<file path="src/rtl/interval_counter_arbiter_pkg.sv">
// Shared types and constants for the interval counter arbiter.
package interval_counter_arbiter_pkg;

  typedef enum logic [1:0] {
    IDLE  = 2'd0,
    COUNT = 2'd1,
    DONE  = 2'd2
  } state_t;

  localparam int unsigned REQ0 = 0;
  localparam int unsigned REQ1 = 1;

  // Reset owner is requester 1, so requester 0 wins the first contested arbitration.
  localparam logic LAST_GRANT_RST = 1'b1;

  // Round-robin pick between two requesters; assumes at least one req bit is set.
  function automatic logic pick_winner(input logic [1:0] req, input logic last);
    if (req[REQ0] && req[REQ1]) return ~last;
    return req[REQ1];
  endfunction

endpackage

</file>
<file path="src/rtl/interval_counter_arbiter_if.sv">
// Request/grant bundle between requesters (master) and the arbiter (slave).
interface interval_counter_arbiter_if #(
  parameter int unsigned WIDTH = 4
);
  logic [1:0]       req;
  logic [WIDTH-1:0] len0;
  logic [WIDTH-1:0] len1;
  logic [1:0]       grant;
  logic [1:0]       done;
  logic             busy;
  logic [WIDTH-1:0] count;

  modport master (
    output req, len0, len1,
    input  grant, done, busy, count
  );

  modport slave (
    input  req, len0, len1,
    output grant, done, busy, count
  );
endinterface

</file>
<file path="src/rtl/interval_counter_arbiter_tick.sv">
// interval_tick_counter: WIDTH-bit up counter with clear/enable and terminal flag.
module interval_tick_counter #(
  parameter int unsigned WIDTH = 4
) (
  input  logic             clock,
  input  logic             reset,
  input  logic             i_clear,
  input  logic             i_enable,
  input  logic [WIDTH-1:0] i_len_q,
  output logic [WIDTH-1:0] o_count,
  output logic             o_terminal
);

  logic [WIDTH-1:0] r_count;

  // Clear has priority over enable; the count never wraps because the FSM stops at len_q.
  always_ff @(posedge clock or posedge reset) begin
    if (reset) begin
      r_count <= '0;
    end else if (i_clear) begin
      r_count <= '0;
    end else if (i_enable) begin
      r_count <= r_count + WIDTH'(1);
    end
  end

  assign o_count    = r_count;
  assign o_terminal = (r_count == i_len_q);

endmodule

</file>
<file path="src/rtl/interval_counter_arbiter.sv">
// Round-robin arbiter sharing one interval counter between two requesters.
// Optional feature: define INTERVAL_ABORT_EN to let the owner cancel its
// interval by dropping req during COUNT (no done pulse in that case).
module interval_counter_arbiter
  import interval_counter_arbiter_pkg::*;
#(
  parameter int unsigned WIDTH = 4
) (
  input  logic                        clock,
  input  logic                        reset,
  interval_counter_arbiter_if.slave   bus
);

  state_t           r_state;
  logic [1:0]       r_grant;
  logic [1:0]       r_done;
  logic             r_busy;
  logic             r_last;
  logic             r_owner;
  logic [WIDTH-1:0] r_len_q;

  logic             w_winner;
  logic             w_abort;
  logic             w_enable;
  logic             w_clear;
  logic             w_terminal;
  logic [WIDTH-1:0] w_count;

  // Arbitration winner, abort detection and counter control.
  always_comb begin
    w_winner = pick_winner(bus.req, r_last);
`ifdef INTERVAL_ABORT_EN
    w_abort  = (r_state == COUNT) && !bus.req[r_owner];
`else
    w_abort  = 1'b0;
`endif
    // Counter only advances mid-interval; everywhere else it is held at zero,
    // which keeps count at 0 outside COUNT without a separate output register.
    w_enable = (r_state == COUNT) && !w_terminal && !w_abort;
    w_clear  = !w_enable;
  end

  interval_tick_counter #(
    .WIDTH (WIDTH)
  ) u_tick (
    .clock      (clock),
    .reset      (reset),
    .i_clear    (w_clear),
    .i_enable   (w_enable),
    .i_len_q    (r_len_q),
    .o_count    (w_count),
    .o_terminal (w_terminal)
  );

  // Sequencing FSM with registered grant/done/busy.
  always_ff @(posedge clock or posedge reset) begin
    if (reset) begin
      r_state <= IDLE;
      r_grant <= '0;
      r_done  <= '0;
      r_busy  <= 1'b0;
      r_last  <= LAST_GRANT_RST;
      r_owner <= 1'b0;
      r_len_q <= '0;
    end else begin
      r_done <= '0;
      case (r_state)
        IDLE: begin
          if (|bus.req) begin
            r_owner           <= w_winner;
            r_len_q           <= w_winner ? bus.len1 : bus.len0;
            r_grant           <= '0;
            r_grant[w_winner] <= 1'b1;
            r_busy            <= 1'b1;
            r_state           <= COUNT;
          end
        end
        COUNT: begin
          if (w_abort) begin
            r_grant <= '0;
            r_busy  <= 1'b0;
            r_last  <= r_owner;
            r_state <= IDLE;
          end else if (w_terminal) begin
            r_grant          <= '0;
            r_done[r_owner]  <= 1'b1;
            r_state          <= DONE;
          end
        end
        DONE: begin
          r_last  <= r_owner;
          r_busy  <= 1'b0;
          r_state <= IDLE;
        end
        default: begin
          r_grant <= '0;
          r_busy  <= 1'b0;
          r_state <= IDLE;
        end
      endcase
    end
  end

  assign bus.grant = r_grant;
  assign bus.done  = r_done;
  assign bus.busy  = r_busy;
  assign bus.count = w_count;

endmodule

</file>
<file path="src/flat_wrapper.sv">
// flat-port wrapper written by rule: the top's interface ports become plain ports
module interval_counter_arbiter_flat import interval_counter_arbiter_pkg::*;
#(
  parameter int unsigned WIDTH = 4
)
  (clock, reset, bus_req, bus_len0, bus_len1, bus_grant, bus_done, bus_busy, bus_count);
  interval_counter_arbiter_if #(.WIDTH(WIDTH)) bus_i ();
  input  logic clock;
  input  logic reset;
  input wire logic [$bits(bus_i.req)-1:0] bus_req;
  input wire logic [$bits(bus_i.len0)-1:0] bus_len0;
  input wire logic [$bits(bus_i.len1)-1:0] bus_len1;
  output wire logic [$bits(bus_i.grant)-1:0] bus_grant;
  output wire logic [$bits(bus_i.done)-1:0] bus_done;
  output wire logic [$bits(bus_i.busy)-1:0] bus_busy;
  output wire logic [$bits(bus_i.count)-1:0] bus_count;
  assign bus_i.req = bus_req;
  assign bus_i.len0 = bus_len0;
  assign bus_i.len1 = bus_len1;
  assign bus_grant = bus_i.grant;
  assign bus_done = bus_i.done;
  assign bus_busy = bus_i.busy;
  assign bus_count = bus_i.count;
  interval_counter_arbiter #(.WIDTH(WIDTH)) u_core (.clock(clock), .reset(reset), .bus(bus_i));
endmodule
</file>
<file path="config.mk">
export PLATFORM = asap7
export DESIGN_NAME = interval_counter_arbiter_flat
export DESIGN_NICKNAME = d
export VERILOG_FILES = /design/src/rtl/interval_counter_arbiter_pkg.sv /design/src/rtl/interval_counter_arbiter_if.sv /design/src/rtl/interval_counter_arbiter_tick.sv /design/src/rtl/interval_counter_arbiter.sv /design/src/flat_wrapper.sv
export SDC_FILE = /design/constraint.sdc
export NUM_CORES = 1
export LEC_CHECK = 0
export BUFFER_PORTS_ARGS = -buffer_cell BUFx4_ASAP7_75t_R
export CAP_MARGIN = 20
export CELL_PAD_IN_SITES_DETAIL_PLACEMENT = 2
export CELL_PAD_IN_SITES_GLOBAL_PLACEMENT = 2
export CORE_MARGIN = 1.5
export CORE_UTILIZATION = 30
export CORNER = BC
export CTS_BUF_LIST = BUFx8_ASAP7_75t_R
export DETAILED_ROUTE_END_ITERATION = 12
export PLACE_DENSITY_LB_ADDON = 0.15
export SLEW_MARGIN = 20
export SYNTH_ARGS = -nofsm -noshare
export SYNTH_HDL_FRONTEND = slang
export SYNTH_SLANG_ARGS = --single-unit
</file>
<file path="constraint.sdc">
# times in ps, capacitances in fF
create_clock -name clock -period 460 [get_ports clock]
set_clock_uncertainty 10 [all_clocks]
set_input_delay 23 -clock clock [delete_from_list [all_inputs] [get_ports clock]]
set_output_delay 23 -clock clock [all_outputs]
set_load 2 [all_outputs]
</file>
==> impl_metrics.tcl, run 1 <==
set metrics [dict create \
    leakage_nw 8.25 \
    gp_congestion 0.466 \
    fmax_mhz 5870 \
    cts-root-buf "BUFx8" \
    ys_ff_latch 17 \
    status "completed" \
    initial_core_util_pct 31.8 \
    rows 23 \
    num_io_pins 21 \
    numCtsBuffers 3 \
    utilization_pct 43.1 \
    power_density_mw_per_mm2 16700 \
    period_minus_slack_ps 170 \
    yosys_warnings 1 \
    path_cells "XNOR2x1, AND4x2, NOR3x2, AO221x2" \
    worstMarginPinSlew_ps 106 \
    startpoint_type "flop" \
    crit_slowest_cell "DFFASRHQNx1" \
    setup_viol 0 \
    grt_max_degree 18 \
    dr.pass1.iters 2 \
    drc_errors 0 \
    ctsHoldBuffers 0 \
    cts_tree "done" \
    place_area_um2 16.8 \
    rsz0062_at_grt "no" \
    grt_overflow 0 \
    htree_levels 1 \
    grt_util_all_layers_pct 3.49 \
    power_mw 0.290 \
    synth-adder-area-share_pct 0 \
    cp.arrival_ps 189 \
    layout.nets 130 \
    grt_pass1_wl_um 401 \
    hpwlAfterDp_um 204 \
    final-hold-violation-count 0 \
    ys_seq_area_share_pct 50.4 \
    drv.max_cap_violation_count 0 \
    clockBufferDepth 2 \
    yosysTopAreaCell "DFFASRHQNx1" \
    yosys-top-cells-area "DFFASRHQNx1 50%, XNOR2x1 5.5%, INVx1 4.8%" \
    slowest_delay_ps 55 \
    core_area_um2 40.2 \
    yosys.area.top_type_share_pct 50.4 \
    timing.setup.critical_path_class "flop to flop" \
    yosysUniqueCellTypes 26 \
    drive_above_1_share_pct 35.0 \
    crit_path_end_kind "flop" \
    synth_cells 78 \
    die_h_um 9.53 \
    period_share_pct 37.0 \
    finalSetupTns_ps 0 \
    portBuffers 20 \
    drt-total-wl_um 241 \
    dieArea_um2 90.8 \
    wire_per_inst_um 1.48 \
    synth_compound_area_share_pct 18.6 \
    synth_xor_area_share_pct 7.98 \
    synth_area_um2 12.8 \
    syn_avg_cell_area_um2 0.164 \
    slew_viol_final 0 \
    max-vdd-ir-drop_uv 3060 \
    synthSimpleGateAreaFrac_pct 17.2 \
    clk_pin_slew_ps 10 \
    relSlewSlack_pct 66.7 \
    clock-sinks 17 \
    drtAntennaViolNets 0 \
    synth_comb_area_leader "compound AO/OA/AOI/OAI gates" \
    layout.cells.most_common "BUFx4" \
    vias_per_cell 4.94 \
    drtIter0Drc 23 \
    vias 806 \
    post-cts-setup-buffers 0 \
    final_cell_mix "20 x BUFx4, 17 x DFFASRHQNx1, 17 x TIEHIx1, 15 x INVx1, 6 x AND2x2" \
    fp.dieW_um 9.53 \
    path_max_fanout 7 \
    worstHoldPathType "input pin to flop" \
    synthToLayoutAreaGrowth_pct 35.7 \
    antennaDiodeCount 0 \
    clock_latency_ps 33 \
    crit_required_ps 479 \
    first_global_vias 815 \
    cts.repair.resized 0 \
    final_area_um2 17.4 \
]
per-stage QoR:
stage	hold slack, ps	worst slack (ps)	instances
3_3_place_gp	29.9	290	159
3_5_place_dp	30.0	290	159
6_report	0.626	290	163
4_1_cts	0.104	288	163
5_1_grt	0.936	284	163
2_1_floorplan	17.6	298	94
where the power goes:
group / total, mW / internal, mW / switching, mW
combinational: 0.129 / 0.0729 / 0.0563
clock: 0.0485 / 0.0301 / 0.0185
sequential: 0.112 / 0.0851 / 0.0272
kinds of logic after synthesis:
| kind of cell | Yosys count |
|---|---|
| AND/OR/NAND/NOR | 20 |
| AO/OA/AOI/OAI | 19 |
| flip-flops | 17 |
| buffers and inverters | 15 |
| XOR/XNOR | 6 |
| other | 1 |
path summary, 6_finish.rpt:
path | from | to | slack, ps | cells after the start
max reg2reg | u_core.u_tick.o_count[0] | u_core.bus.grant[1] | 290 | 4
max in group asynchronous | reset | u_core.r_last | 387 | 2
min | bus_len1[0] | u_core.r_len_q[0] | 0.6 | 3
min reg2reg | u_core.bus.busy | u_core.bus.busy | 31 | 1
min in group asynchronous | reset | u_core.u_tick.o_count[0] | 9 | 2
max | u_core.u_tick.o_count[0] | u_core.bus.grant[1] | 290 | 4
per-layer routing:
layer,up-vias,track usage [%],routed length [um]
M1,308,-,-
M2,460,7.49,101
M7,-,0,0
M6,0,0,0
M3,29,6.81,116
M5,0,1.51,7
M4,9,1.28,16
synthesized netlist by cell type:
| cell | instances |
|---|---|
| XOR2x2 | 1 |
| NOR3x2 | 1 |
| AO22x2 | 1 |
| XNOR2x2 | 1 |
| AND3x4 | 1 |
| OR2x2 | 1 |
| AND4x2 | 1 |
| NAND2x2 | 1 |
| AOI211x1 | 1 |
| AO221x2 | 1 |
| NAND2x1 | 5 |
| OAI21x1 | 2 |
| AOI21x1 | 4 |
| NOR2x1 | 1 |
| BUFx3 | 1 |
| INVx1 | 14 |
| AO32x1 | 2 |
| AND2x2 | 6 |
| AND3x1 | 2 |
| AOI22x1 | 4 |
| AO21x1 | 2 |
| DFFASRHQNx1 | 17 |
| TIEHIx1 | 1 |
| XNOR2x1 | 4 |
| OA21x2 | 2 |
| OR3x4 | 1 |
worst max-delay path: cells and delay by family (launching register included):
kind,cells,cell delay [ps]
AOI/OAI and AO/OA,1,28
xor gates and xnor gates,1,20
DFF,1,55
and+or+nand+nor,2,52
cell type report:
class,count,area [um^2]
inverter,14,0.612
clock inverter,1,0.0437
timing repair buffer,20,2.04
fill,244,22.9
sequential,17,6.44
tie,17,0.744
multi-input combinational,45,5.60
tap,46,1.34
clock buffer,3,0.525
sequential cells by signal (all words and copies together), names as in the netlist:
| name | flops |
|---|---|
| u_core.r_len_q | 4 |
| u_core.u_tick.o_count | 4 |
| u_core.bus.done | 2 |
| u_core.bus.grant | 2 |
| u_core.r_state | 2 |
| u_core.bus.busy | 1 |
| u_core.r_last | 1 |
| u_core.r_owner | 1 |
Note: power is estimated with default switching activity, not from simulation.
==> inputs of run 2 (changes only) <==
- clock period: 460 -> 140 ps (I/O delays scaled with it)
==> impl_metrics.tcl, run 2 (synthesis results as in run 1) <==
set metrics [dict create \
    grt_pass1_wl_um 531 \
    power_density_mw_per_mm2 55000 \
    grt_overflow 0 \
    htree_levels 1 \
    gp_congestion 0.469 \
    startpoint_type "flop" \
    vias 1000 \
    seq_area_um2 6.44 \
    fmax_mhz 6250 \
    wl_m2_um 120 \
    clock-sinks 17 \
    drt-total-wl_um 321 \
    synthToLayoutAreaGrowth_pct 65.9 \
    crit_path_end_kind "flop" \
    cp.arrival_ps 170 \
    setup_viol 13 \
    die_h_um 9.53 \
    violations "negative setup slack" \
    wire_per_inst_um 1.57 \
    reg2reg_setup_slack_ps -20 \
    rows 23 \
    final_area_um2 21.2 \
    drc_errors 0 \
    period_minus_slack_ps 160 \
    clock_latency_ps 33 \
    first_global_vias 1076 \
    initial_core_util_pct 31.8 \
    clockBufferDepth 2 \
    multi_input_area_um2 5.80 \
    drtIter0Drc 21 \
    drv.max_cap_violation_count 0 \
    rsz0062_at_grt "yes" \
    final-hold-violation-count 0 \
    path_max_fanout 3 \
    fp.dieW_um 9.53 \
    n_fill_cell 285 \
    dieArea_um2 90.8 \
    slew_viol_final 0 \
    worstMarginPinSlew_ps 70.2 \
    numCtsBuffers 3 \
    layout.nets 172 \
    max-vdd-ir-drop_uv 12900 \
    period_share_pct 114 \
    dp_slack_ps -20.4 \
    vias_per_cell 4.88 \
    drtAntennaViolNets 0 \
    final_cell_mix "21 x BUFx3, 18 x BUFx2, 17 x BUFx4, 17 x DFFASRHQNx1, 17 x TIEHIx1" \
    layout.cells.most_common "BUFx3" \
    leakage_nw 11.7 \
    grt_max_degree 12 \
    wl_m3_um 163 \
    core_area_um2 40.2 \
    wl_m4_um 23 \
    drive_above_1_share_pct 54.1 \
    cts_tree "done" \
    cts-root-buf "BUFx8" \
    timing.setup.critical_path_class "flop to flop" \
    dr.pass1.iters 2 \
    worstHoldPathType "input pin to flop" \
    relSlewSlack_pct 78.1 \
    status "finished, violations left" \
    clk_pin_slew_ps 10 \
    crit_required_ps 150 \
    place_area_um2 18.3 \
    antennaDiodeCount 0 \
    grt_util_all_layers_pct 4.77 \
    setup_slack_ps -20.1 \
    portBuffers 20 \
    hpwlAfterDp_um 236 \
    num_io_pins 21 \
]
-- run 2: cell count changes in the layout (fill, tap and decap cells not counted), moves of 3 or more --
| cell | before | now |
|---|---|---|
| BUFx6f | 0 | 5 |
| BUFx3 | 0 | 21 |
| BUFx2 | 0 | 18 |
| INVx1 | 15 | 12 |
| BUFx4 | 20 | 17 |
-- run 2: through the flow --
stage	setup TNS, ps	cells	utilization, %	power [mW]	hold WS [ps]
after floorplan	-219	94	-	0.698	1.92
after global placement	-145	176	45.4	0.906	18.9
after detailed placement	-157	176	45.4	0.912	18.5
after CTS	-159	201	51.3	1.13	0.636
after global routing	-198	205	52.7	1.21	1.94
final	-147	205	52.7	1.17	1.12
-- run 2: worst max-delay path: stages (launching register included) --
cell	delay (ps)
DFFASRHQNx1	47
XNOR2x1	20
AND4x2	33
AND3x4	22
AND2x2	14
-- run 2: repair_timing --
item	CTS	global route
setup buffers	2	4
hold buffers	18	0
gates cloned	1	0
endpoints found under the setup margin	17	16
gates resized for setup	10	6
hold endpoints to repair	14	0
pin swaps	6	3
-- run 2: final cells by class --
| type | instances | share of cell area (%) |
|---|---|---|
| clock buffer | 3 | 2.47 |
| clock inverter | 1 | 0.206 |
| inverter | 14 | 3.30 |
| multi-input combinational | 46 | 27.4 |
| sequential | 17 | 30.4 |
| tap | 46 | 6.32 |
| tie | 17 | 3.51 |
| timing repair buffer | 61 | 26.5 |
-- run 2: final timing paths --
path / startpoint / endpoint / cells past startpoint
worst max-delay path: u_core.r_len_q[1] / u_core.bus.done[1] / 4
min in group asynchronous: reset / u_core.bus.busy / 4
max in group asynchronous: reset / u_core.r_len_q[2] / 5
worst min-delay path: bus_req[1] / u_core.bus.grant[0] / 4
worst min register to register: u_core.bus.busy / u_core.bus.busy / 1
worst max register to register: u_core.r_len_q[1] / u_core.bus.done[1] / 4
-- run 2: per-layer routing --
metal | vias to the layer above | part of all wire, % | GRT usage, %
M4 | 10 | 7.2 | 1.78
M7 | - | 0 | 0
M3 | 36 | 51 | 10.1
M5 | 0 | 4.0 | 2.32
M1 | 395 | - | -
M6 | 0 | 0 | 0
M2 | 559 | 37 | 9.03
-- run 2: power breakdown --
group          internal, mW  switching (mW)  leakage [nW]
sequential            0.279          0.0665          1.94
combinational         0.394           0.267          9.26
clock                0.0987          0.0605         0.473
==> inputs of run 3 (changes only) <==
- CTS_BUF_LIST: BUFx8_ASAP7_75t_R -> default
- SYNTH_HIERARCHICAL: default -> 1
- SYNTH_MINIMUM_KEEP_SIZE: default -> 0
==> impl_metrics.tcl, run 3 <==
set metrics [dict create \
    status "finished, violations left" \
    violations "negative setup slack" \
    leakage_nw 12.5 \
    synth-async-reset-ratio_pct 100 \
    ys_seq_area_share_pct 47.6 \
    power_density_mw_per_mm2 57600 \
    vias_per_cell 4.81 \
    yosys-top-cells-count "19 x INVx1, 17 x DFFASRHQNx1, 6 x NAND2x1" \
    max-vdd-ir-drop_uv 8810 \
    fp.dieW_um 9.72 \
    drive_above_1_share_pct 54.6 \
    synth-adder-area-share_pct 0 \
    n_fill_cell 318 \
    rows 24 \
    seq_area_um2 6.44 \
    crit_required_ps 152 \
    synthSimpleGateAreaFrac_pct 16.8 \
    synth_area_um2 13.5 \
    clk_pin_slew_ps 24 \
    place_area_um2 18.6 \
    gp_congestion 0.476 \
    final-hold-violation-count 0 \
    portBuffers 20 \
    first_global_vias 1113 \
    grt_overflow 0 \
    ys_ff_latch 17 \
    slew_viol_final 0 \
    syn_avg_cell_area_um2 0.150 \
    clockBufferDepth 2 \
    worstHoldPathType "input pin to asynchronous set/reset pin" \
    yosys-top-cells-area "DFFASRHQNx1 48%, INVx1 6.1%, XOR2x2 4.7%" \
    crit_path_end_kind "flop" \
    initial_core_util_pct 31.2 \
    slowest_delay_ps 46 \
    synthFlopType "DFFASRHQNx1" \
    num_io_pins 21 \
    critPathMostFrequentCell "INVx3" \
    htree_levels 1 \
    reg2reg_depth 8 \
    cts-root-buf "BUFx2" \
    yosysTopAreaCell "DFFASRHQNx1" \
    layout.cells.most_common "BUFx2" \
    drtAntennaViolNets 0 \
    fmax_mhz 4990 \
    drt-total-wl_um 340 \
    core_area_um2 43.4 \
    numCtsBuffers 3 \
    drtIter0Drc 15 \
    synth.most_common_cell "INVx1" \
    crit_slowest_cell "DFFASRHQNx1" \
    die_h_um 9.72 \
    timing.setup.critical_path_class "flop to flop" \
    grt_util_all_layers_pct 4.47 \
    drc_errors 0 \
    relSlewSlack_pct 72.3 \
    drv.max_cap_violation_count 0 \
    yosys_warnings 34 \
    path_cells "INVx1, XOR2x2, AND4x1, OR3x2, INVx3, INVx3, OR5x1, OAI21x1" \
    setup_viol 16 \
    synth_comb_area_leader "compound AO/OA/AOI/OAI gates" \
    synth_cells 90 \
    hpwlAfterDp_um 233 \
    final_area_um2 22.2 \
    grt_pass1_wl_um 537 \
    period_minus_slack_ps 200 \
    rsz0062_at_grt "yes" \
    layout.nets 187 \
    final_cell_mix "24 x BUFx2, 22 x BUFx3, 17 x DFFASRHQNx1, 17 x TIEHIx1" \
    yosysUniqueCellTypes 29 \
    dr.pass1.iters 2 \
    synth_compound_area_share_pct 18.6 \
    cts_tree "done" \
    setup_slack_ps -60.4 \
    clock-sinks 17 \
    clock_latency_ps 34 \
    dieArea_um2 94.4 \
    vias 1068 \
    period_share_pct 143 \
    multi_input_area_um2 5.83 \
    cp.arrival_ps 212 \
    finalSetupTns_ps -466 \
    synth_xor_area_share_pct 5.93 \
    path_max_fanout 3 \
    yosys.area.top_type_share_pct 47.6 \
    antennaDiodeCount 0 \
    grt_max_degree 14 \
    startpoint_type "flop" \
    worstMarginPinSlew_ps 88.7 \
    wire_per_inst_um 1.53 \
    synthToLayoutAreaGrowth_pct 64.3 \
]
==> run 3: final cells by class <==
class / instances / share of cell area, %
Clock buffer: 4 / 2.03
Sequential cell: 17 / 29.0
Tap cell: 48 / 6.30
Multi-Input combinational cell: 47 / 26.2
Tie cell: 17 / 3.34
Inverter: 22 / 5.11
Timing Repair Buffer: 67 / 28.0
==> run 3: final timing paths <==
check / from / end / slack [ps]
worst max-delay path: u_core/r_len_q[0] / u_core/u_tick/o_count[3] / -60
worst min register to register: u_core/bus.busy / u_core/bus.busy / 29
min in group clock: bus_req[1] / u_core/r_len_q[0] / 6
worst min-delay path: reset / u_core/u_tick/o_count[3] / 0.3
worst max register to register: u_core/r_len_q[0] / u_core/u_tick/o_count[3] / -60
max in group asynchronous: reset / u_core/r_last / 69
==> run 3: layer usage <==
| layer | vias to the layer above | wire (um) | track usage [%] | part of all wire, % |
|---|---|---|---|---|
| M1 | 436 | - | - | - |
| M2 | 580 | 128 | 8.64 | 38 |
| M3 | 41 | 177 | 9.42 | 52 |
| M4 | 11 | 23 | 1.97 | 6.8 |
| M5 | 0 | 11 | 1.56 | 3.2 |
| M6 | 0 | 0 | 0 | 0 |
| M7 | - | 0 | 0 | 0 |
==> run 3: logic make-up (layout without fill, tap and decap cells) <==
family | count (synthesis) | after routing
AO/OA/AOI/OAI | 20 | 20
XOR/XNOR | 5 | 5
buffers and inverters | 24 | 93
flip-flops | 17 | 17
other | 2 | 17
AND/OR/NAND/NOR | 22 | 22
==> run 3: report_power, final <==
part | total, mW | leakage, nW | switching, mW | internal, mW
sequential | 0.329 | 1.93 | 0.0518 | 0.277
clock | 0.138 | 0.359 | 0.0612 | 0.0771
combinational | 0.814 | 10.2 | 0.340 | 0.473
total | 1.28 | 12.5 | 0.453 | 0.828
==> run 3: worst max-delay path: cells and delay by family (launching register included) <==
| family | cells | cell delay (ps) |
|---|---|---|
| compound gates | 1 | 7 |
| flops | 1 | 46 |
| simple gates | 3 | 74 |
| xor+xnor | 1 | 21 |
| buf+inv | 3 | 29 |
==> run 3: repair_timing <==
action,CTS,global route
setup buffers,6,5
pin swaps,8,5
endpoints found under the setup margin,18,20
cloned,1,0
hold buffers,21,0
hold endpoints to repair,24,0
gates resized for setup,16,5
==> run 3: metrics by stage <==
step	utilization, %	worst slack, ps	instances	hold WS, ps	power, mW
5_1_grt	51.2	-67.1	222	0.0807	1.33
3_5_place_dp	42.8	-56.6	185	12.4	0.980
3_3_place_gp	42.8	-52.5	185	12.5	0.971
2_1_floorplan	-	-77.8	105	-7.74	0.782
6_report	51.2	-60.4	222	0.301	1.28
4_1_cts	49.8	-57.6	217	0.270	1.22
